`src/rtl/floating_point_adder.sv`:
```
// Multi-cycle IEEE-754 single-precision adder (flush-to-zero, truncating); one result per pass, 3..~52 cycles.
// No backpressure: free-running, captures x/y whenever idle and flags each result with a one-cycle valid.
module floating_point_adder (
  input  logic        clk,
  input  logic        reset,
  input  logic [31:0] x,
  input  logic [31:0] y,
  output logic [31:0] sum,
  output logic        valid,
  output logic        overflow
);

  typedef enum logic [2:0] {IDLE, UNPACK, ALIGN, ADD, NORM, PACK} state_t;
  state_t state, state_nxt;

  logic [31:0]       xa, ya;
  logic              sa, sb;
  logic [7:0]        ea, eb;
  logic [23:0]       ma, mb;
  logic              rs;
  logic signed [9:0] re;
  logic [24:0]       rm;
  logic              byp;
  logic [31:0]       byp_dat;

  logic xa_nan, ya_nan, xa_inf, ya_inf, xa_zero, ya_zero;
  assign xa_nan  = (xa[30:23] == 8'hFF) && (xa[22:0] != 23'd0);
  assign ya_nan  = (ya[30:23] == 8'hFF) && (ya[22:0] != 23'd0);
  assign xa_inf  = (xa[30:23] == 8'hFF) && (xa[22:0] == 23'd0);
  assign ya_inf  = (ya[30:23] == 8'hFF) && (ya[22:0] == 23'd0);
  assign xa_zero = (xa[30:23] == 8'h00);
  assign ya_zero = (ya[30:23] == 8'h00);

  // Special operands resolve straight to a packed word, skipping the datapath
  logic        special;
  logic [31:0] special_dat;
  always_comb begin
    special     = 1'b1;
    special_dat = 32'h0000_0000;
    if (xa_nan || ya_nan || (xa_inf && ya_inf && (xa[31] != ya[31])))
      special_dat = 32'h7FC0_0000;
    else if (xa_inf)
      special_dat = xa;
    else if (ya_inf)
      special_dat = ya;
    else if (xa_zero && ya_zero)
      special_dat = 32'h0000_0000;
    else if (xa_zero)
      special_dat = ya;
    else if (ya_zero)
      special_dat = xa;
    else
      special = 1'b0;
  end

  logic       a_big;
  logic [7:0] exp_diff;
  logic       too_far;
  assign a_big    = (ea > eb);
  assign exp_diff = a_big ? (ea - eb) : (eb - ea);
  assign too_far  = (exp_diff > 8'd24);

  logic        a_ge;
  logic        cancel;
  logic [24:0] mag_add, mag_sub;
  assign a_ge    = (ma >= mb);
  assign cancel  = (sa != sb) && (ma == mb);
  assign mag_add = {1'b0, ma} + {1'b0, mb};
  assign mag_sub = a_ge ? ({1'b0, ma} - {1'b0, mb}) : ({1'b0, mb} - {1'b0, ma});

  logic signed [9:0] re_dec;
  assign re_dec = re - 10'sd1;

  always_ff @(posedge clk or negedge reset) begin
    if (!reset) state <= IDLE;
    else        state <= state_nxt;
  end

  always_comb begin
    state_nxt = state;
    case (state)
      IDLE:   state_nxt = UNPACK;
      UNPACK: state_nxt = special ? PACK : ALIGN;
      ALIGN: begin
        if (ea == eb)   state_nxt = ADD;
        else if (too_far) state_nxt = PACK;
      end
      ADD:    state_nxt = cancel ? PACK : NORM;
      NORM: begin
        if (rm[24] || rm[23])     state_nxt = PACK;
        else if (re_dec <= 10'sd0) state_nxt = PACK;
      end
      PACK:   state_nxt = IDLE;
      default: state_nxt = IDLE;
    endcase
  end

  always_ff @(posedge clk or negedge reset) begin
    if (!reset) begin
      xa       <= 32'd0;
      ya       <= 32'd0;
      sa       <= 1'b0;
      sb       <= 1'b0;
      ea       <= 8'd0;
      eb       <= 8'd0;
      ma       <= 24'd0;
      mb       <= 24'd0;
      rs       <= 1'b0;
      re       <= 10'sd0;
      rm       <= 25'd0;
      byp      <= 1'b0;
      byp_dat  <= 32'd0;
      sum      <= 32'd0;
      valid    <= 1'b0;
      overflow <= 1'b0;
    end else begin
      valid <= 1'b0;
      case (state)
        IDLE: begin
          xa  <= x;
          ya  <= y;
          byp <= 1'b0;
        end
        UNPACK: begin
          sa      <= xa[31];
          sb      <= ya[31];
          ea      <= xa[30:23];
          eb      <= ya[30:23];
          ma      <= {1'b1, xa[22:0]};
          mb      <= {1'b1, ya[22:0]};
          byp     <= special;
          byp_dat <= special_dat;
        end
        ALIGN: begin
          if (ea != eb) begin
            if (too_far) begin
              byp     <= 1'b1;
              byp_dat <= a_big ? xa : ya;
            end else if (a_big) begin
              mb <= mb >> 1;
              eb <= eb + 8'd1;
            end else begin
              ma <= ma >> 1;
              ea <= ea + 8'd1;
            end
          end
        end
        ADD: begin
          re <= $signed({2'b00, ea});
          if (cancel) begin
            byp     <= 1'b1;
            byp_dat <= 32'h0000_0000;
          end else if (sa == sb) begin
            rs <= sa;
            rm <= mag_add;
          end else begin
            rs <= a_ge ? sa : sb;
            rm <= mag_sub;
          end
        end
        NORM: begin
          if (rm[24]) begin
            rm <= rm >> 1;
            re <= re + 10'sd1;
          end else if (!rm[23]) begin
            rm <= rm << 1;
            re <= re_dec;
            if (re_dec <= 10'sd0) begin
              byp     <= 1'b1;
              byp_dat <= 32'h0000_0000;
            end
          end
        end
        PACK: begin
          valid <= 1'b1;
          if (byp) begin
            sum      <= byp_dat;
            overflow <= 1'b0;
          end else if (re >= 10'sd255) begin
            sum      <= {rs, 8'hFF, 23'd0};
            overflow <= 1'b1;
          end else begin
            sum      <= {rs, re[7:0], rm[22:0]};
            overflow <= 1'b0;
          end
        end
        default: ;
      endcase
    end
  end

endmodule

```
`config.mk`:
```
export PLATFORM = asap7
export DESIGN_NAME = floating_point_adder
export DESIGN_NICKNAME = d
export VERILOG_FILES = /design/src/rtl/floating_point_adder.sv
export SDC_FILE = /design/constraint.sdc
export NUM_CORES = 1
export LEC_CHECK = 0
export ABC_AREA = 0
export BUFFER_PORTS_ARGS = -buffer_cell BUFx2_ASAP7_75t_R
export CORE_MARGIN = 2
export CORE_UTILIZATION = 55
export CORNER = WC
export CTS_BUF_LIST = BUFx4_ASAP7_75t_R BUFx8_ASAP7_75t_R
export CTS_CLUSTER_SIZE = 20
export DETAILED_ROUTE_END_ITERATION = 10
export MAX_ROUTING_LAYER = M5
export PLACE_DENSITY = 0.86
export SKIP_CTS_REPAIR_TIMING = 1
export SLEW_MARGIN = 0
export SYNTH_ARGS = -nofsm -noshare
export SYNTH_HDL_FRONTEND = slang
export SYNTH_SLANG_ARGS = --single-unit
```
`constraint.sdc`:
```
# times in ps, capacitances in fF
create_clock -name clk -period 700 [get_ports clk]
set_input_delay 210 -clock clk [delete_from_list [all_inputs] [get_ports clk]]
set_output_delay 210 -clock clk [all_outputs]
set_load 3 [all_outputs]
```
==> summary.txt, run 1 <==
Timing
  • Worst-Margin Slew: 230.0 ps
  • Clock skew: 10.23 ps
  • Final Max Slew Viols: 0
  • Max Freq: 1359 MHz
  • Relative slew slack: 0.2813
  • Final hold vios: 0
  • Min cycle time layout: 735.7 ps
  • Tcrit/Tclk final: 1.051
  • Worst setup margin: -35.70 ps
  • Final setup fails: 95
  • RSZ-0062 raised after global routing: yes

Synthesis
  • Most frequent cell after synthesis: DFFASRHQNx1
  • Library cells used by synthesis: 47
  • Synth top area cells: DFFASRHQNx1, AO21x1, NAND2x1
  • Synth Area per Inst: 0.1335 sq um
  • Asr flop ratio synth: 1.000
  • Synth top area share: 0.3544
  • Synthesis-stage register bit count: 236
  • Most frequent cells after synthesis: DFFASRHQNx1, AO21x1, NAND2x1
  • Post-Synthesis Cell Area: 252.4 sq um
  • Yosys warnings: 1
  • Post-synth top area cell: DFFASRHQNx1
  • Sequential-to-total area share from yosys stat: 0.3544
  • Most used DFF post-synth: DFFASRHQNx1
  • Synth Instances: 1,891

Setup path
  • Crit path kind: flop to flop
  • Worst Path Arrival: 823 ps
  • Required time worst endpoint: 787 ps
  • Cell with the most instances on the worst path: OA211x2
  • Crit path cell chain: BUFx3, OA211x2, NOR3x2, BUFx2, NOR2x1, OA211x2, OA21x2, OA211x2, OR5x1, NAND2x1, BUFx6f, OA211x2, AO21x2
  • Crit. path cell count: 13
  • Endpoint class of the critical path: flop
  • Largest stage delay, worst path: 111 ps
  • Crit Path Max Fanout: 24
  • CP Launch Type: flop
  • Crit path max-delay family: compound AO/OA/AOI/OAI gates
  • FF-to-FF path depth: 13
  • Slowest-stage cell, CP: DFFASRHQNx1
  • Buf/Inv on CP: 3

Layout
  • Final core utilization: 0.6486
  • Ant. Diodes: 0
  • Nets: 2,409
  • Syn-to-layout area delta: 15.42%
  • Share of layout cells above drive strength 1: 0.3893

GRT
  • Total Routing Usage GR: 0.1336
  • Vias in the first global route: 17,280
  • Largest net degree at the start of global routing: 71
  • GRT overflow: 0
  • First-pass GRT wire length: 8897 um

Detailed routing
  • 1st-iter DRT viols: 650
  • DR vias/cell: 7.771
  • Detailed Route WL: 5761 um
  • Drt first pass iters: 4
  • Routed M3 length: 2748 um
  • M4 WL: 905 um
  • Drt drc: 0
  • Wl on M2: 1986 um
  • Vias: 19,580
  • Post-route ant nets: 0
  • Drt wl/cell: 2.287 um

Min path
  • Worst hold path type: flop to flop
  • Worst Hold Depth: 1

Placement
  • Dpl hpwl: 4583 um
  • Routability cong.: 0.7193
  • I/O Buffers: 99

Flow run
  • Max Cap Viol: 0

Clock network
  • CTS tree: done
  • CTS Buf Count: 28
  • CTS root buf: BUFx8
  • Clock Path Buffers: 3
  • Clock-pin slew on the worst setup and hold paths: 23 ps
  • CTS Sinks: 236
  • H-tree Lvls: 1
  • Clock Latency Late Sink: 124 ps

Floorplan
  • Chip width: 25.42 um
  • Die Y: 25.42 um
  • # IOs: 100
  • Rows: 78
  • DIE AREA: 646.3 sq um
  • Core footprint: 449.2 sq um
  • Initial core utilization: 0.5619

Outcome
  • Outcome: complete, but fails checks
  • Failing checks: negative setup slack
[flip-flops by register name, indices dropped and copies added, names as in the netlist]
signal,cells
ma,24
ya,32
byp,1
eb,8
overflow,1
re,10
xa,32
valid,1
ea,8
rm,25
sum,32
mb,24
rs,1
sa,1
byp_dat,32
state,3
sb,1
[cell type report]
| class | instances | area (sq um) |
|---|---|---|
| Clock buffer | 47 | 7.421 |
| Clock inverter | 4 | 0.2624 |
| Fill cell | 2089 | 157.9 |
| Inverter | 163 | 7.217 |
| Multi-Input combinational cell | 1361 | 146.2 |
| Sequential cell | 236 | 89.46 |
| Tap cell | 156 | 4.549 |
| Tie cell | 236 | 10.32 |
| Timing Repair Buffer | 316 | 25.88 |
[layer usage]
metal,track usage,vias up,part of all wire
M7,-,-,0
M6,-,0,0
M5,0.01566,0,0.021
M4,0.02866,112,0.16
M3,0.2012,1498,0.48
M2,0.2558,10640,0.34
M1,-,7326,-
[stage by stage]
step           setup TNS, ps  cell area, sq um  setup slack (ps)  std cells  hold slack, ps
2_1_floorplan          -2522             263.5            -55.26       2126           79.16
4_1_cts                -1526             288.3            -36.31       2496           83.04
5_1_grt                -3713             291.3            -52.10       2519           86.00
3_3_place_gp          -100.4             280.6            -12.16       2445           82.47
6_report               -2013             291.3            -35.70       2519           82.01
3_5_place_dp          -716.4             280.6            -29.06       2445           83.07
[worst paths after layout]
| check | startpoint | slack (ps) | endpoint |
|---|---|---|---|
| worst max-delay path | ea[1]$_DFFE_PN0P_ | -36 | ma[14]$_DFFE_PN0P_ |
| worst min-delay path | sum[25]$_DFFE_PN0P_ | 82 | sum[25]$_DFFE_PN0P_ |
| worst max register to register | ea[1]$_DFFE_PN0P_ | -36 | ma[14]$_DFFE_PN0P_ |
| worst min register to register | sum[25]$_DFFE_PN0P_ | 82 | sum[25]$_DFFE_PN0P_ |
| max in group asynchronous | reset | 439 | sum[7]$_DFFE_PN0P_ |
| min in group asynchronous | reset | 97 | ea[4]$_DFFE_PN0P_ |
[worst register-to-register path, stage by stage, from the launching register on]
cell	delay, ps
DFFASRHQNx1	111
BUFx3	45
OA211x2	62
NOR3x2	34
BUFx2	36
NOR2x1	15
OA211x2	60
OA21x2	39
OA211x2	53
OR5x1	89
NAND2x1	32
BUFx6f	43
OA211x2	54
AO21x2	27
[logic make-up (layout without fill, tap and decap cells)]
| logic type | count (synthesis) | after routing | synth area share |
|---|---|---|---|
| AO/OA/AOI/OAI | 676 | 676 | 0.3051 |
| AND/OR/NAND/NOR | 575 | 575 | 0.2082 |
| buffers and inverters | 293 | 530 | 0.06735 |
| flip-flops | 236 | 236 | 0.3544 |
| XOR/XNOR | 62 | 62 | 0.03945 |
| adder cells (fa/ha/maj) | 48 | 48 | 0.02524 |
| other | 1 | 236 | 0.0001733 |
[layout by cell type (no fill, tap or decap), types with 37 or more instances in the layout]
| cell type | n |
|---|---|
| MAJx2 | 47 |
| OA21x2 | 111 |
| AND3x1 | 39 |
| OR2x2 | 72 |
| OAI21x1 | 46 |
| AO21x1 | 183 |
| AND2x2 | 79 |
| DFFASRHQNx1 | 236 |
| OAI22x1 | 41 |
| TIEHIx1 | 236 |
| XNOR2x2 | 46 |
| OA211x2 | 121 |
| AOI21x1 | 59 |
| NOR2x1 | 71 |
| BUFx8 | 37 |
| OR3x1 | 56 |
| NAND2x1 | 178 |
| INVx1 | 157 |
| BUFx2 | 269 |
Power of run 1 is not shown: default switching activity piles up to over one toggle a cycle in this logic, so the estimate is an artifact.
==> run 2, diff against run 1 <==
BUFFER_PORTS_ARGS = -buffer_cell BUFx4_ASAP7_75t_R   (was -buffer_cell BUFx2_ASAP7_75t_R)
==> run 2 against run 1 <==
  * The run still ends with negative setup slack unresolved
  * Cell count barely moved
  * Clock skew fell by 2.0 ps
  * Global-route usage rose by 0.17 points
  * Sequential cell count did not move
  * Via count rose by 1.2%
  * Highest routed layer unchanged
==> summary.txt, run 2 (synthesis results as in run 1) <==
Outcome
  • Failing checks: negative setup slack
  • Outcome: complete, but fails checks

Setup path
  • Required time worst endpoint: 790 ps
  • Crit Path Max Fanout: 24
  • Endpoint class of the critical path: flop
  • Worst Path Arrival: 826 ps
  • CP Launch Type: flop
  • Crit path kind: flop to flop

Timing
  • Final setup fails: 91
  • Clock skew: 8.186 ps
  • Worst setup margin: -36.04 ps
  • Relative slew slack: 0.2366
  • Worst-Margin Slew: 244.3 ps
  • RSZ-0062 raised after global routing: yes
  • Tcrit/Tclk final: 1.051
  • Min cycle time layout: 736.0 ps
  • Max Freq: 1359 MHz
  • Final Max Slew Viols: 0
  • Final hold vios: 0

Clock network
  • CTS root buf: BUFx8
  • CTS tree: done
  • Clock Latency Late Sink: 124 ps
  • Clock-pin slew on the worst setup and hold paths: 24 ps
  • H-tree Lvls: 1
  • CTS Buf Count: 28
  • Clock Path Buffers: 3
  • CTS Sinks: 236

GRT
  • Total Routing Usage GR: 0.1353
  • GRT overflow: 0
  • Vias in the first global route: 17,250
  • Largest net degree at the start of global routing: 94
  • First-pass GRT wire length: 8958 um

Floorplan
  • Rows: 78
  • Chip width: 25.42 um
  • # IOs: 100
  • Initial core utilization: 0.5619
  • Die Y: 25.42 um
  • DIE AREA: 646.3 sq um
  • Core footprint: 449.2 sq um

Detailed routing
  • Drt wl/cell: 2.307 um
  • 1st-iter DRT viols: 596
  • Post-route ant nets: 0
  • Drt first pass iters: 4
  • Drt drc: 0
  • Detailed Route WL: 5815 um
  • Vias: 19,820
  • DR vias/cell: 7.862

Placement
  • Placed cells: 2,449
  • Routability cong.: 0.6967
  • I/O Buffers: 99
  • Dpl hpwl: 4629 um

Layout
  • Syn-to-layout area delta: 16.34%
  • Share of layout cells above drive strength 1: 0.3877
  • Nets: 2,410
  • Ant. Diodes: 0
  • Most frequent cells in the layout: DFFASRHQNx1, TIEHIx1, AO21x1
  • Post-Layout Cell Count: 2,521

Min path
  • Worst hold path type: flop to flop

Flow run
  • Max Cap Viol: 0
## run 2: cell count changes in the layout (fill, tap and decap cells not counted), sizes merged
cell / previous run / this run
BUF: 363 / 365
AO21: 195 / 196
INV: 167 / 166
## run 2: final timing paths
check | from | endpoint | slack, ps | depth (start not counted)
max in group asynchronous | reset | ya[15]$_DFFE_PN0P_ | 416 | 2
min in group asynchronous | reset | xa[28]$_DFFE_PN0P_ | 92 | 1
max | ea[4]$_DFFE_PN0P_ | ma[7]$_DFFE_PN0P_ | -36 | 12
min | sum[25]$_DFFE_PN0P_ | sum[25]$_DFFE_PN0P_ | 82 | 1
min reg2reg | sum[25]$_DFFE_PN0P_ | sum[25]$_DFFE_PN0P_ | 82 | 1
max reg2reg | ea[4]$_DFFE_PN0P_ | ma[7]$_DFFE_PN0P_ | -36 | 12
## run 2: per-layer routing
layer / GRT usage / vias up / wire [um]
M2: 0.2598 / 10730 / 2068
M4: 0.02985 / 128 / 886
M3: 0.2025 / 1634 / 2748
M7: - / - / 0
M5: 0.01590 / 0 / 112
M1: - / 7329 / -
M6: - / 0 / 0
## run 2: layout make-up
type,instances,area (sq um)
fillers,2186,155.6
multi-input cells,1362,146.2
flip-flops and latches,236,89.46
repair buffers,316,28.08
tie cells,236,10.32
clock buffers,49,7.625
inverters,163,7.203
well taps,156,4.549
clock inverters,3,0.2187
## run 2: through the flow
step           setup TNS (ps)  hold WS (ps)  instance area [sq um]  worst slack (ps)  utilization
5_1_grt                 -3095         86.10                  293.7            -44.76       0.6537
4_1_cts                 -1563         83.18                  291.4            -30.12       0.6488
2_1_floorplan           -2522         79.16                  263.5            -55.26            -
3_5_place_dp           -928.2         83.36                  283.6            -26.85       0.6313
3_3_place_gp           -91.40         82.71                  283.6            -12.04       0.6313
6_report                -1921         81.85                  293.7            -36.04       0.6537
## run 2: critical path, cell delays in order (launching register included)
cell	delay, ps
DFFASRHQNx1	115
XNOR2x2	62
AND2x4	31
INVx2	9
OR4x1	75
OA211x2	67
AO21x1	40
AO221x1	54
OR5x1	89
NAND2x1	33
BUFx6f	43
OA211x2	47
AO21x1	28
Power of run 2 is left out for the same reason.
==> run 3, diff against run 2 <==
CORE_MARGIN = default   (was 2)
RECOVER_POWER = 100   (was default)
==> run 3 against run 2 <==
  * The run ends with max-slew violations, negative setup slack unresolved
  * First-iteration DRC count fell by 10%
  * Cell count fell by 0.16%
  * Non-clock buffer count fell by 2
  * Die area fell by 15%
  * Worst hold slack improved by 1.1 ps
  * Utilization fell by 1.2 points
  * Setup slack got worse by 6.7 ps
  * Clock-buffer cell count fell by 8
  * Register-to-register slack got worse by 7 ps
  * Wire length fell by 2.2%
  * Critical path type unchanged
  * Critical endpoint is now ma[3]$_DFFE_PN0P_
  * Largest cell class unchanged
  * Highest routed layer unchanged
==> summary.txt, run 3 (synthesis results as in run 1) <==
Setup path
  • Worst Path Arrival: 832 ps
  • Crit Path Max Fanout: 25
  • Endpoint class of the critical path: flop
  • Launch point of the worst path: ea[1]$_DFFE_PN0P_
  • FF-to-FF setup slack: -43 ps
  • CP Launch Type: flop
  • Crit path kind: flop to flop
  • Reg2reg end: ma[3]$_DFFE_PN0P_
  • Required time worst endpoint: 789 ps
  • FF-to-FF path depth: 12
  • Reg2reg start: ea[1]$_DFFE_PN0P_

Timing
  • Final Max Slew Viols: 216
  • Tcrit/Tclk final: 1.061
  • Clock skew: 10.10 ps
  • Max Freq: 1346 MHz
  • Relative slew slack: -0.6464
  • Min cycle time layout: 742.7 ps
  • Final hold vios: 0
  • Final setup fails: 97
  • Worst setup margin: -42.70 ps
  • Worst-Margin Slew: 526.9 ps
  • RSZ-0062 raised after global routing: yes

Floorplan
  • Rows: 79
  • Initial core utilization: 0.5534
  • Core footprint: 456.1 sq um
  • Die Y: 23.42 um
  • Chip width: 23.42 um
  • # IOs: 100
  • DIE AREA: 548.6 sq um

Layout
  • Most frequent cells in the layout: DFFASRHQNx1, TIEHIx1, AO21x1
  • Post-Layout Cell Count: 2,517
  • Nets: 2,410
  • Ant. Diodes: 0
  • Share of layout cells above drive strength 1: 0.3866
  • Fill count: 2,201
  • Final core utilization: 0.6420
  • Syn-to-layout area delta: 16.02%

Clock network
  • H-tree Lvls: 1
  • CTS root buf: BUFx8
  • CTS Buf Count: 28
  • CTS tree: done
  • Clock Path Buffers: 3
  • Clock-pin slew on the worst setup and hold paths: 23 ps
  • Clock Latency Late Sink: 123 ps
  • CTS Sinks: 236

Detailed routing
  • DR top layer: M5
  • Drt first pass iters: 4
  • Vias: 19,690
  • Routed M3 length: 2759 um
  • M4 WL: 872 um
  • Drt drc: 0
  • DR vias/cell: 7.823
  • Post-route ant nets: 0
  • Detailed Route WL: 5686 um
  • Drt wl/cell: 2.259 um
  • 1st-iter DRT viols: 536
  • Wl on M2: 1957 um

Placement
  • I/O Buffers: 99
  • Routability cong.: 0.7166
  • Placed cells: 2,454
  • Dpl hpwl: 4464 um

GRT
  • Largest net degree at the start of global routing: 81
  • GRT overflow: 0
  • Total Routing Usage GR: 0.1555
  • Vias in the first global route: 17,160
  • First-pass GRT wire length: 8806 um

Min path
  • Worst hold path type: flop to flop
  • Worst Hold Depth: 1
  • Hold path start: sum[24]$_DFFE_PN0P_
  • Hold EP: sum[24]$_DFFE_PN0P_

Outcome
  • Failing checks: max-slew violations, negative setup slack
  • Outcome: complete, but fails checks

Flow run
  • Max Cap Viol: 0
run 3: critical path: stages (launching register included):
cell	delay, ps
DFFASRHQNx1	112
BUFx2	50
OA211x2	63
NOR3x2	37
OA21x2	58
OAI21x1	35
AO21x1	47
AO221x1	57
OR5x1	90
NAND2x1	34
BUFx6f	44
OA211x2	47
AO21x1	26
run 3: per-layer routing:
layer,vias to the layer above,global-route usage
M5,0,0.01537
M4,86,0.02978
M7,-,-
M1,7326,-
M3,1508,0.2359
M2,10770,0.3031
M6,0,-
run 3: cell type report:
type	count	area, sq um	area share
clock inverters	5	0.3353	0.001145
inverters	163	7.188	0.02455
well taps	158	4.607	0.01573
multi-input cells	1364	146.5	0.5004
clock buffers	41	6.955	0.02375
repair buffers	314	27.43	0.09365
tie cells	236	10.32	0.03525
flip-flops and latches	236	89.46	0.3055
run 3: worst max-delay path by stage:
stage                         end  depth (start not counted)  slack [ps]
5_1_grt        ma[14]$_DFFE_PN0P_                         13         -63
4_1_cts        ma[14]$_DFFE_PN0P_                         12         -39
2_1_floorplan  ma[12]$_DFFE_PN0P_                         14         -55
6_report        ma[3]$_DFFE_PN0P_                         12         -43
3_5_place_dp    ea[0]$_DFFE_PN0P_                         12         -26
3_3_place_gp    ea[0]$_DFFE_PN0P_                         12         -14
run 3: per-stage QoR:
step	setup slack [ps]	hold slack, ps	setup TNS (ps)	instance area [sq um]
final	-42.70	82.98	-2999	292.8
after global routing	-63.24	88.45	-4811	292.8
after CTS	-38.82	84.15	-2351	290.9
after detailed placement	-25.64	84.19	-1186	283.6
after global placement	-13.72	84.22	-232.5	283.6
after floorplan	-55.26	79.16	-2522	263.5
Power of run 3 is left out for the same reason.
